==> config.mk <==
export PLATFORM = ihp-sg13g2
export DESIGN_NAME = i2s_output_stage
export DESIGN_NICKNAME = d
export VERILOG_FILES = /design/src/rtl/i2s_output_stage.sv
export SDC_FILE = /design/constraint.sdc
export NUM_CORES = 1
export LEC_CHECK = 0
export ABC_CLOCK_PERIOD_IN_PS = 900
export BUFFER_PORTS_ARGS = -buffer_cell sg13g2_buf_4
export CORE_MARGIN = 24
export CORE_UTILIZATION = 51
export DETAILED_ROUTE_END_ITERATION = 8
export PLACE_DENSITY = 0.78
export SLEW_MARGIN = 5
export SYNTH_ARGS = -nofsm -noshare
export SYNTH_HDL_FRONTEND = slang
export SYNTH_SLANG_ARGS = --single-unit
==> constraint.sdc <==
create_clock -name clk -period 0.9 [get_ports clk]
set_clock_uncertainty 0.05 [all_clocks]
set_input_delay 0.18 -clock clk [delete_from_list [all_inputs] [get_ports clk]]
set_output_delay 0.18 -clock clk [all_outputs]
set_load 0.02 [all_outputs]
==> src/rtl/i2s_output_stage.sv <==
// I2S transmitter for a mono sample stream. Each sample is captured into a one-deep
// buffer, duplicated to left and right, and shifted out MSB first with the standard
// one-bclk data delay behind lrclk. All outputs come straight from flops.
module i2s_output_stage #(
  parameter int unsigned data_width = 16,
  parameter int unsigned clk_div    = 4
) (
  input  logic                         clk,
  input  logic                         reset,
  input  logic signed [data_width-1:0] i_data,
  input  logic                         i_data_valid,
  output logic                         o_read_done,
  output logic                         o_bclk,
  output logic                         o_lrclk,
  output logic                         o_sdata,
  output logic                         o_underrun
);

  localparam int unsigned FrameBits = 2 * data_width;
  localparam int unsigned CntW      = $clog2(FrameBits);
  localparam int unsigned DivW      = (clk_div > 1) ? $clog2(clk_div) : 1;

  localparam logic [DivW-1:0] DivLast = DivW'(clk_div - 1);
  localparam logic [CntW-1:0] LastBit = CntW'(FrameBits - 1);
  localparam logic [CntW-1:0] HalfBit = CntW'(data_width);

  typedef enum logic {StEmpty, StFull} buf_state_e;

  logic [DivW-1:0]       div_q, div_d;
  logic                  bclk_q, bclk_d;
  logic [CntW-1:0]       bit_cnt_q, bit_cnt_d;
  logic                  lrclk_q, lrclk_d;
  logic                  sdata_q, sdata_d;
  logic [FrameBits-1:0]  shift_q, shift_d;
  buf_state_e            buf_state_q, buf_state_d;
  logic [data_width-1:0] buf_q, buf_d;
  logic                  read_done_q, read_done_d;
  logic                  underrun_q, underrun_d;

  logic tick;
  logic fall;
  logic frame_start;

  // Event decode: divider terminal count, bclk falling edge, frame boundary.
  always_comb begin
    tick        = (div_q == DivLast);
    fall        = tick & bclk_q;
    frame_start = fall & (bit_cnt_q == LastBit);
  end

  // Bit-clock divider: bclk toggles every clk_div cycles.
  always_comb begin
    div_d  = tick ? '0 : div_q + 1'b1;
    bclk_d = bclk_q ^ tick;
  end

  // Bit counter, word select and serializer all advance on the bclk falling edge.
  always_comb begin
    bit_cnt_d = bit_cnt_q;
    lrclk_d   = lrclk_q;
    sdata_d   = sdata_q;
    shift_d   = shift_q;
    if (fall) begin
      bit_cnt_d = frame_start ? '0 : bit_cnt_q + 1'b1;
      lrclk_d   = (bit_cnt_d >= HalfBit);
      // The MSB leaving here at frame start is the previous frame's right-channel LSB,
      // which gives the one-bclk delay behind lrclk for free.
      sdata_d   = shift_q[FrameBits-1];
      if (frame_start) begin
        shift_d = (buf_state_q == StFull) ? {buf_q, buf_q} : '0;
      end else begin
        shift_d = {shift_q[FrameBits-2:0], 1'b0};
      end
    end
  end

  // Sample buffer: capture when empty, drain into the shifter at frame start.
  always_comb begin
    buf_state_d = buf_state_q;
    buf_d       = buf_q;
    read_done_d = 1'b0;
    underrun_d  = frame_start & (buf_state_q == StEmpty);
    unique case (buf_state_q)
      StEmpty: begin
        // No bypass: a capture coinciding with an underrun waits for the next frame.
        if (i_data_valid) begin
          buf_d       = i_data;
          buf_state_d = StFull;
          read_done_d = 1'b1;
        end
      end
      StFull: begin
        if (frame_start) begin
          buf_state_d = StEmpty;
        end
      end
      default: buf_state_d = StEmpty;
    endcase
  end

  // State registers with synchronous active-low reset.
  always_ff @(posedge clk) begin
    if (!reset) begin
      div_q       <= '0;
      bclk_q      <= 1'b0;
      bit_cnt_q   <= '0;
      lrclk_q     <= 1'b0;
      sdata_q     <= 1'b0;
      shift_q     <= '0;
      buf_state_q <= StEmpty;
      buf_q       <= '0;
      read_done_q <= 1'b0;
      underrun_q  <= 1'b0;
    end else begin
      div_q       <= div_d;
      bclk_q      <= bclk_d;
      bit_cnt_q   <= bit_cnt_d;
      lrclk_q     <= lrclk_d;
      sdata_q     <= sdata_d;
      shift_q     <= shift_d;
      buf_state_q <= buf_state_d;
      buf_q       <= buf_d;
      read_done_q <= read_done_d;
      underrun_q  <= underrun_d;
    end
  end

  assign o_bclk      = bclk_q;
  assign o_lrclk     = lrclk_q;
  assign o_sdata     = sdata_q;
  assign o_read_done = read_done_q;
  assign o_underrun  = underrun_q;

endmodule

# After elaboration in Yosys (flattened, before gate mapping)

Cells that the tools add are included.

Magnitude comparators: 1
Bitwise logic cells: 6
Muxes and demuxes: 6
Equal/unequal tests: 2
Reductions and logical operators: 3
Add/sub/neg operators: 2

Operators by type and width:

| operator              | count |
|---|---|
| $mux W32              | 2 |
| $add A5 B1 Y5 const B | 1 |
| $eq A5 B5 Y1 const B  | 1 |
| $ge A5 B5 Y1 const B  | 1 |
| $mux W5               | 1 |
| $reduce_or A2 Y1      | 2 |
| $and A1 B1 Y1         | 3 |
| $add A2 B1 Y2 const B | 1 |
| $eq A2 B2 Y1 const B  | 1 |
| $mux W1               | 2 |
| $not A1 Y1            | 2 |
| $pmux W1 S2           | 1 |
| $reduce_and A2 Y1     | 1 |
| $xor A1 B1 Y1         | 1 |

Output and inout bits: 5
Logic and storage cells: 30
Register bits: 61

# Longest topological paths before layout

Gate-level depths: netlist of the first run.

Word-level depth: 5
Gate-level depth with buffers: 5

# Worst setup path before layout of the first run

Ideal clock, no wire load.

Path kind: register to register
From: register bclk_q (netlist: o_bclk)
To: register shift_q[10]
Cell stages (with the launch flop): 6
Setup slack: -0.113 ns
Buffers on the path: 2
Period minus slack after synthesis: 1.013 ns
Arrival: 0.830 ns
Cells stage by stage: dfrbpq_1 > nand4_1 > buf_2 > nor2_2 > buf_8 > a221oi_1

Cells in the longest elaborated chain, start to end: 3

Ends and longest elaborated chain:

| element                | RTL line | RTL |
|---|---|---|
| start, declared        | 30       | `logic bclk_q, bclk_d;` |
| start signal, assigned | 116      | `bclk_q <= bclk_d;` |
| $and A1 B1 Y1 *        | 47       | `fall = tick & bclk_q;` |
| $and A1 B1 Y1          | 48       | `frame_start = fall & (bit_cnt_q == LastBit);` |
| $mux W32               | 69       | `if (frame_start) begin` |
| end signal, assigned   | 120      | `shift_q <= shift_d;` |
| end, declared          | 34       | `logic [FrameBits-1:0] shift_q, shift_d;` |

Mark *: on every way between the ends. The rest lies on a longest branch, timed or not.
A chain may end at the register's enable or synchronous reset.

# Worst setup path after layout of the first run

From: register div_q[0]
To: register shift_q[29]

Cells in the longest elaborated chain, start to end: 4

Ends and longest elaborated chain:

| element                | RTL line | RTL |
|---|---|---|
| start, declared        | 29       | `logic [DivW-1:0] div_q, div_d;` |
| start signal, assigned | 115      | `div_q <= div_d;` |
| $eq A2 B2 Y1 *         | 46       | `tick = (div_q == DivLast);` |
| $and A1 B1 Y1 *        | 47       |  |
| $and A1 B1 Y1          | 48       |  |
| $mux W32               | 69       |  |

Marked as above.

==> metrics.txt, run 1 <==
design area=approximately 7400 um2; setup ws final=-0.1586 ns; Max Freq=about 940 MHz; All-Layer GR Usage=under 10%; CP max stage delay=around 0.19 ns; pre-CTS setup slack=-0.1183 ns; Startpoint Class=flop; Core Area=approximately 9300 um2; DR iter-0 viols=around 370; final setup violation count=43; post-layout total power=roughly 6.4 mW; WL per Instance=between 20 and 30 um; critical path's top delay family=buffers and inverters; post-DR vias/cell=around 6.2; Remaining DRCs=0; CTS tree=built; register area share after synthesis=between 50 and 60%; Final #Nets=471; I/O pin cnt=24; # diodes=0; placed cell count=roughly 400; synthesized flop and latch total=60; status=complete, but fails checks; Final Wtd Congestion=roughly 0.48; Worst Hold Class=input port to flop; Final Hold Vio Count=0; R2R cell count=6; final WL=about 13,000 um; H-tree levels=4; hold worst-path end=shift_q[9]; Flop pwr share=57.9%; minimum clock period=1.059 ns; pins over their fanout limit=1; Hold Worst Slack=0.07038 ns; first-pass GRT wire length=~17,000 um; switching share of power=16.72%; port buffer count=23; Switch Pwr=between 1 and 1.5 mW; largest net degree at the start of global routing=17; fin crit share=117.6%; Max Cap Viol=0; Mapped Cells=between 200 and 300; top cell type's share of synthesized area=58.61%; CP max FO=8; Remaining Overflow, GRT=0; max-slew violations=0; DIE WIDTH=approximately 150 um; relative slew slack=~92%; Syn. warnings=1; Internal=5.368 mW; Chip Height=147.2 um; Clock Sinks=60; share of cells above drive strength 1=roughly 22%; Worst Path Arrival=about 1.2 ns; post-DP HPWL=6249 um; vias in the first global route=between 2,000 and 3,000; Placed Area=6169 um2; n_taps=0; pwr dens=between 800 and 900 nW/um2; failing checks=max-fanout violations, negative setup slack; area leader, netlist=dfrbpq_1; Vias=approximately 2,900; Layout Cells excl Fill=roughly 460; Die ar.=21,660 um2; root buffer cell=buf_4; antenna violations before repair=0; initial core utilization=between 50% and 60%; unrepaired setup endpoints after global routing=true; Buf/Inv on CP=3; Crit Reg-Reg Startpoint=div_q[0]; crit-path cells=buf_2 -> nand3_1 -> a21oi_2 -> buf_8 -> buf_4 -> a221oi_1; Comb pwr share=6.1%; Util after Layout=78.91%; Critical Path RT=approximately 1.1 ns; Clk network pwr share=between 30 and 40%; Max clock buf depth=2; Mapped Area=around 5000 um2; antenna-violating nets left=0; Least-Margin Pin Slew=~0.19 ns; worst-skew pair later-pin latency=roughly 0.33 ns; worst reg2reg path endpoint=shift_q[29]; Worst-path clk slew=roughly 0.030 ns; Avg Cell Area, Syn=approximately 18 um2; CP Class=flop to flop; maximum vdd drop=about 0.018 V; CTS buffer count=17; crit path capture type=flop; Area growth, synth to finish=47.03%; most area-consuming cells after synthesis=dfrbpq_1, a221oi_1, o21ai_1; TritonRoute pass-1 iters=4; setup TNS=-4.676 ns; Yosys cell types=26; Worst path slowest cell=dfrbpq_2; WHS Path Cells=4; leakage power=between 200 and 250 nW; Hold Path Origin=reset; register-to-register setup slack=-0.16 ns; # rows=25
final cells by class:
class                      instances  area, um2
sequential                        60       2956
timing repair buffer             113       1595
inverter                          35      190.5
clock buffer                      27      464.5
multi-input combinational        165       1711
tie                               60      435.5
clock inverter                     4      21.77
fill                             298       1970
cells by family (layout without fill, tap and decap cells):
logic type / after synthesis / in the layout / synth area share [%]
other: 1 / 60 / 0.1447
buffers and inverters: 58 / 179 / 8.357
DFF: 60 / 60 / 58.61
AOI/OAI and AO/OA: 87 / 87 / 19.10
xor gates and xnor gates: 4 / 4 / 1.158
and+or+nand+nor: 73 / 73 / 12.26
muxes: 1 / 1 / 0.3618
worst register-to-register path, stage delays in order (launching register included):
cell and delay, ns:
dfrbpq_2 0.19, buf_2 0.08, nand3_1 0.15, a21oi_2 0.13, buf_8 0.12, buf_4 0.11, a221oi_1 0.08
layer usage:
metal | up-vias | wire [um] | share of wire, % | global-route usage (%)
Metal4 | 2 | 1447 | 11 | 0.08464
Metal1 | 1324 | - | - | -
Metal3 | 213 | 4656 | 36 | 9.805
Metal2 | 1349 | 6701 | 52 | 19.49
Metal5 | - | 18 | 0.14 | 0
how the worst max path moves through the flow:
stage               cells after the start          from      endpoint
finish                                  6      div_q[0]   shift_q[29]
global route                            6        o_bclk   shift_q[11]
CTS                                     5        o_bclk  bit_cnt_q[2]
detailed placement                      5      div_q[1]  bit_cnt_q[2]
global placement                        4      div_q[1]  bit_cnt_q[3]
floorplan                               4  bit_cnt_q[4]   shift_q[10]
timing repair:
action	4_1_cts	5_1_grt
cloned	0	0
hold buffers	17	0
pin swaps	39	16
gates resized for setup	20	32
endpoints found under the hold margin	18	0
setup buffers	4	13
setup endpoints to repair	40	57
power groups by stage:
stage               Combinational, mW  Clock [mW]  Sequential (mW)
floorplan                       0.144           0             3.75
global placement                0.247           0             3.76
detailed placement              0.253           0             3.76
CTS                             0.310        2.30             3.73
global route                    0.416        2.46             3.73
finish                          0.390        2.32             3.73
sequential cells by signal (all words and copies together), names as in the netlist:
| name | count |
|---|---|
| div_q | 2 |
| buf_q | 16 |
| shift_q | 32 |
| buf_state_q | 1 |
| o_sdata | 1 |
| o_underrun | 1 |
| o_read_done | 1 |
| bit_cnt_q | 5 |
| o_bclk | 1 |
Yosys cell counts:
cell type / n
nor3_1: 1
buf_2: 7
nor2_2: 1
and4_1: 1
nand4_1: 3
tiehi: 1
nor2b_2: 1
nor4_1: 1
or3_2: 1
xor2_1: 1
nand2_1: 36
xnor2_1: 3
and2_1: 1
nand3_1: 2
buf_8: 3
o21ai_1: 34
dfrbpq_1: 60
buf_1: 13
a221oi_1: 31
and3_1: 1
or3_1: 1
nor2_1: 7
inv_1: 35
mux2_1: 1
nand2b_1: 16
a21oi_1: 22
placed cells by master, fill, tap and decap left out, drive strengths merged:
master | netlist | final
nand3 | 2 | 2
dfrbpq | 60 | 60
xnor2 | 3 | 3
mux2 | 1 | 1
o21ai | 34 | 34
nor3 | 1 | 1
and2 | 1 | 1
nor2b | 1 | 1
a221oi | 31 | 31
nand2b | 16 | 16
buf | 23 | 123
tiehi | 1 | 60
xor2 | 1 | 1
or3 | 2 | 2
nand4 | 3 | 3
nor2 | 8 | 8
and3 | 1 | 1
nand2 | 36 | 36
a21oi | 22 | 22
inv | 35 | 39
nor4 | 1 | 1
dlygate4sd3 | 0 | 17
and4 | 1 | 1
(Power assumes the default switching activity.)
==> run 2, diff against run 1 <==
--- a/config.mk
+++ b/config.mk
@@ -5,7 +5,7 @@
 export SDC_FILE = /design/constraint.sdc
 export NUM_CORES = 1
 export LEC_CHECK = 0
-export ABC_CLOCK_PERIOD_IN_PS = 900
+export ABC_CLOCK_PERIOD_IN_PS = 850
 export BUFFER_PORTS_ARGS = -buffer_cell sg13g2_buf_4
 export CORE_MARGIN = 24
 export CORE_UTILIZATION = 51
==> constraint.sdc (replaced) <==
create_clock -name clk -period 0.85 [get_ports clk]
set_clock_uncertainty 0.05 [all_clocks]
set_input_delay 0.17 -clock clk [delete_from_list [all_inputs] [get_ports clk]]
set_output_delay 0.17 -clock clk [all_outputs]
set_load 0.02 [all_outputs]
==> run 2 against run 1 <==
  * The flow still finishes with violations (max-fanout violations, negative setup slack)
  * Combinational power increased by 7.2%
  * Critical path type unchanged
  * Total power up 5.8%
  * Flip-flop and latch count did not move
  * Clock power rose by 6%
  * Worst setup slack got worse by 0.066 ns
==> metrics.txt, run 2 (same netlist as run 1, synthesis figures left out) <==
CP max FO=7; Clock Sinks=60; pwr dens=921.2 nW/um2; Startpoint Class=flop; leakage power=roughly 200 nW; Remaining Overflow, GRT=0; commonest non-fill, non-tap cell in the layout=tiehi; Max clock buf depth=2; Placed Area=slightly above 6000 um2; status=complete, but fails checks; Worst Hold Class=input port to flop; fillers=288; design area=~7400 um2; minimum clock period=between 1 and 1.5 ns; Buf/Inv on CP=2; max reg flops=32; Final #Nets=459; setup ws final=-0.2241 ns; most frequent cells in the layout=tiehi, dfrbpq_1, inv_1, buf_8, buf_1; Max Cap Viol=0; All-Layer GR Usage=6.546%; DIE WIDTH=between 100 and 150 um; Comb pwr share=~6%; Core Area=9344 um2; share of cells above drive strength 1=around a quarter; CP Class=flop to flop; Hold Path Origin=reset; final setup violation count=57; Worst path slowest cell=dfrbpq_2; Critical Path RT=roughly 0.97 ns; Internal=~5.7 mW; post-DR vias/cell=just over 6; Max Freq=slightly above 900 MHz; Flop pwr share=between 50 and 60%; Vias=~2,800; R2R cell count=5; CTS buffer count=17; I/O pin cnt=24; TritonRoute pass-1 iters=5; FF/Latch Area=2959 um2; fin crit share=126.4%; final WL=approximately 13,000 um; CP max stage delay=0.20 ns; antenna violations before repair=0; Worst Path Arrival=1.20 ns; post-DP HPWL=roughly 6300 um; most flop-heavy register=shift_q; Die ar.=21,660 um2; crit path capture type=flop; Chip Height=between 100 and 150 um; crit-path cells=and4_1 -> a21oi_2 -> buf_8 -> buf_1 -> a221oi_1; unrepaired setup endpoints after global routing=true; first-pass GRT wire length=between 15,000 and 20,000 um; # rows=25; WL per Instance=roughly 28 um; critical path's top delay family=compound AO/OA/AOI/OAI gates; worst reg2reg path endpoint=shift_q[30]; Clk network pwr share=between 30% and 40%; relative slew slack=about nine tenths; Crit Reg-Reg Startpoint=bit_cnt_q[2]; antenna-violating nets left=0; switching share of power=~16%; Least-Margin Pin Slew=0.2253 ns; port buffer count=23; root buffer cell=buf_4; H-tree levels=4; largest net degree at the start of global routing=17; Area growth, synth to finish=47.61%; register-to-register setup slack=-0.22 ns; maximum vdd drop=about 0.0088 V; Top Registers=shift_q (32), buf_q (16), bit_cnt_q (5); Switch Pwr=about 1.1 mW; pins over their fanout limit=1; Worst-path clk slew=around 0.03 ns; vias in the first global route=2,495; setup TNS=-6.838 ns; # diodes=0; Final Wtd Congestion=0.4697; hold worst-path end=shift_q[13]; n_taps=0; failing checks=max-fanout violations, negative setup slack; initial core utilization=between 50% and 60%; Final Hold Vio Count=0; worst-skew pair later-pin latency=around 0.33 ns; Remaining DRCs=0; area of the multi-input gates=between 1500 and 2000 um2; Util after Layout=around 80%; DR iter-0 viols=about 310; CTS tree=built; WHS Path Cells=4; max-slew violations=0
==> run 2: area by class of cell <==
cell class,instances,area share (%)
clock buffers,28,6.373
clock inverters,4,0.2941
inverters,35,2.574
multi-input cells,165,23.95
flip-flops and latches,60,39.98
tie cells,60,5.882
repair buffers,101,20.96
==> run 2: stage by stage <==
step	power (mW)	setup slack (ns)	hold WS, ns	cells
after global placement	4.238	-0.1140	0.2371	394
after detailed placement	4.246	-0.1467	0.2371	394
after floorplan	4.125	-0.09376	0.2165	343
after global routing	7.017	-0.2887	0.03994	453
after CTS	6.683	-0.1246	0.03020	447
final	6.820	-0.2241	0.05666	453
==> run 2: routing by layer <==
metal / GRT usage, % / wire length [um]
Metal5: 0 / 0
Metal4: 0.04232 / 1284
Metal3: 9.383 / 4878
Metal2: 17.75 / 6545
==> run 2: worst min-delay path, cell delays in order <==
cell and delay (ns):
buf_4 0.07, buf_8 0.08, o21ai_1 0.04, a221oi_1 0.04
==> run 2: how the worst max path moves through the flow <==
stage / startpoint / to / slack, ns / cells past startpoint
after global routing: bit_cnt_q[1] / shift_q[30] / -0.29 / 5
final: bit_cnt_q[2] / shift_q[30] / -0.22 / 5
after global placement: bit_cnt_q[3] / shift_q[8] / -0.11 / 5
after detailed placement: bit_cnt_q[3] / shift_q[25] / -0.15 / 5
after CTS: bit_cnt_q[2] / shift_q[25] / -0.12 / 5
after floorplan: bit_cnt_q[4] / shift_q[10] / -0.09 / 4
==> run 2: power by group through the flow <==
stage	registers, mW	clock network [mW]	logic (mW)
2_1_floorplan	3.97	0	0.152
3_3_place_gp	3.98	0	0.260
6_report	3.95	2.45	0.418
3_5_place_dp	3.98	0	0.266
5_1_grt	3.95	2.61	0.450
4_1_cts	3.95	2.42	0.316
==> run 2: what timing repair did <==
item / 4_1_cts / 5_1_grt
resized for setup: 27 / 41
endpoints found under the hold margin: 16 / 0
hold buffers: 16 / 0
pin swaps: 26 / 31
gates cloned: 0 / 0
endpoints found under the setup margin: 44 / 61
setup buffers: 5 / 6
==> run 3, diff against run 2 <==
--- a/config.mk
+++ b/config.mk
@@ -11,6 +11,7 @@
 export CORE_UTILIZATION = 51
 export DETAILED_ROUTE_END_ITERATION = 8
 export PLACE_DENSITY = 0.78
+export SKIP_LAST_GASP = 1
 export SLEW_MARGIN = 5
 export SYNTH_ARGS = -nofsm -noshare
 export SYNTH_HDL_FRONTEND = slang
==> run 3 against run 2 <==
  * The run still ends with max-fanout violations, negative setup slack unresolved
  * Critical path depth unchanged
  * Total power about the same
  * Die area unchanged
  * Non-clock buffer count unchanged
  * Flip-flop and latch count unchanged
  * Hold slack worse by 0.011 ns
  * Via count down 1.1%
  * Sequential share of layout area about the same
==> metrics.txt, run 3 (same netlist as run 1, synthesis figures left out) <==
pwr dens=between 900 and 1000 nW/um2; CP max FO=7; relative slew slack=between 90% and 100%; All-Layer GR Usage=under 10%; most frequent cells in the layout=tiehi, dfrbpq_1, inv_1, buf_8, buf_1; Final Hold Vio Count=0; I/O pin cnt=24; share of cells above drive strength 1=roughly 25%; Max clock buf depth=2; Die ar.=between 20,000 and 25,000 um2; Util after Layout=approximately four fifths; post-DR vias/cell=about 6; Area growth, synth to finish=47.54%; Startpoint Class=flop; CP Class=flop to flop; Metal3 wire len=approximately 4500 um; WL per Instance=about 27 um; antenna-violating nets left=0; unrepaired setup endpoints after global routing=true; n_taps=0; pre-CTS setup slack=-0.1467 ns; Switch Pwr=about 1.1 mW; max reg flops=32; Core Area=roughly 9300 um2; failing checks=max-fanout violations, negative setup slack; Top Registers=shift_q (32), buf_q (16), bit_cnt_q (5); CTS tree=built; post-layout total power=between 6 and 7 mW; worst-skew pair later-pin latency=0.33 ns; final WL=12,350 um; max-slew violations=0; Final Wtd Congestion=roughly 0.47; Worst-path clk slew=approximately 0.03 ns; Clk network pwr share=35.9%; design area=7399 um2; crit path capture type=flop; Top Layer Used=Metal4; maximum vdd drop=approximately 0.014 V; Worst Path Arrival=approximately 1.2 ns; Remaining DRCs=0; Max Freq=about 1000 MHz; Max Cap Viol=0; vias in the first global route=2,495; Comb pwr share=6.1%; H-tree levels=4; # rows=25; Chip Height=about 150 um; TritonRoute pass-1 iters=4; final setup violation count=58; Final #Nets=459; Least-Margin Pin Slew=approximately 0.23 ns; post-DP HPWL=~6300 um; Vias=roughly 2,800; antenna violations before repair=0; Remaining Overflow, GRT=0; largest net degree at the start of global routing=17; leakage power=200.9 nW; pins over their fanout limit=1; Worst Hold Class=input port to flop; DIE WIDTH=147.2 um; wire length on Metal2=roughly 6600 um; # diodes=0; fin crit share=120.7%; status=complete, but fails checks; most flop-heavy register=shift_q; Clock Sinks=60; DR iter-0 viols=about 360; initial core utilization=around 54%; Metal4 wire length=between 1000 and 1500 um; commonest non-fill, non-tap cell in the layout=tiehi; Placed Area=between 6000 and 7000 um2; first-pass GRT wire length=around 16,000 um; Flop pwr share=58.0%; setup ws final=-0.1762 ns; minimum clock period=~1.0 ns; switching share of power=approximately 16%; Critical Path RT=a little under 1 ns; Internal=between 5 and 6 mW; root buffer cell=buf_4; CTS buffer count=17; port buffer count=23
==> run 3: path summary, 6_finish.rpt <==
kind,to,startpoint,slack [ns],cells past startpoint
worst min register to register,shift_q[6],shift_q[5],0.25,2
worst max-delay path,shift_q[30],bit_cnt_q[2],-0.18,5
worst max register to register,shift_q[30],bit_cnt_q[2],-0.18,5
worst min-delay path,shift_q[29],reset,0.05,4
==> run 3: layout make-up <==
type	instances	area (um2)
Sequential cell	60	2959
Fill cell	299	1945
Multi-Input combinational cell	165	1769
Timing Repair Buffer	101	1551
Clock buffer	28	471.7
Tie cell	60	435.5
Inverter	35	190.5
Clock inverter	4	21.77
==> run 3: power groups by stage <==
stage                     registers, mW  clock network [mW]  logic [mW]
after CTS                          3.95                2.42       0.316
after global routing               3.95                2.61       0.445
after global placement             3.98                   0       0.260
after detailed placement           3.98                   0       0.266
final                              3.95                2.44       0.415
after floorplan                    3.97                   0       0.152
==> run 3: timing repair <==
item                       4_1_cts  5_1_grt
setup endpoints to repair       44       61
pin swaps                       26       29
resized for setup               27       40
setup buffers                    5        6
hold endpoints to repair        16        0
cloned                           0        0
hold buffers                    16        0
==> run 3: critical path, stage by stage, from the launching register on <==
cell      delay [ns]
dfrbpq_2        0.20
and4_1          0.18
a21oi_2         0.08
buf_8           0.10
buf_1           0.09
a221oi_1        0.17
==> run 3: layer usage <==
layer   vias up  GRT usage [%]
Metal1     1295              -
Metal2     1266          17.75
Metal3      193          9.383
Metal4        0        0.04232
Metal5        -              0
==> run 3: stage by stage <==
| stage | setup TNS [ns] | hold slack (ns) | instances |
|---|---|---|---|
| 2_1_floorplan | -2.833 | 0.2165 | 343 |
| 3_3_place_gp | -3.194 | 0.2371 | 394 |
| 3_5_place_dp | -4.179 | 0.2371 | 394 |
| 4_1_cts | -3.876 | 0.03020 | 447 |
| 5_1_grt | -8.804 | 0.01722 | 453 |
| 6_report | -5.960 | 0.04554 | 453 |
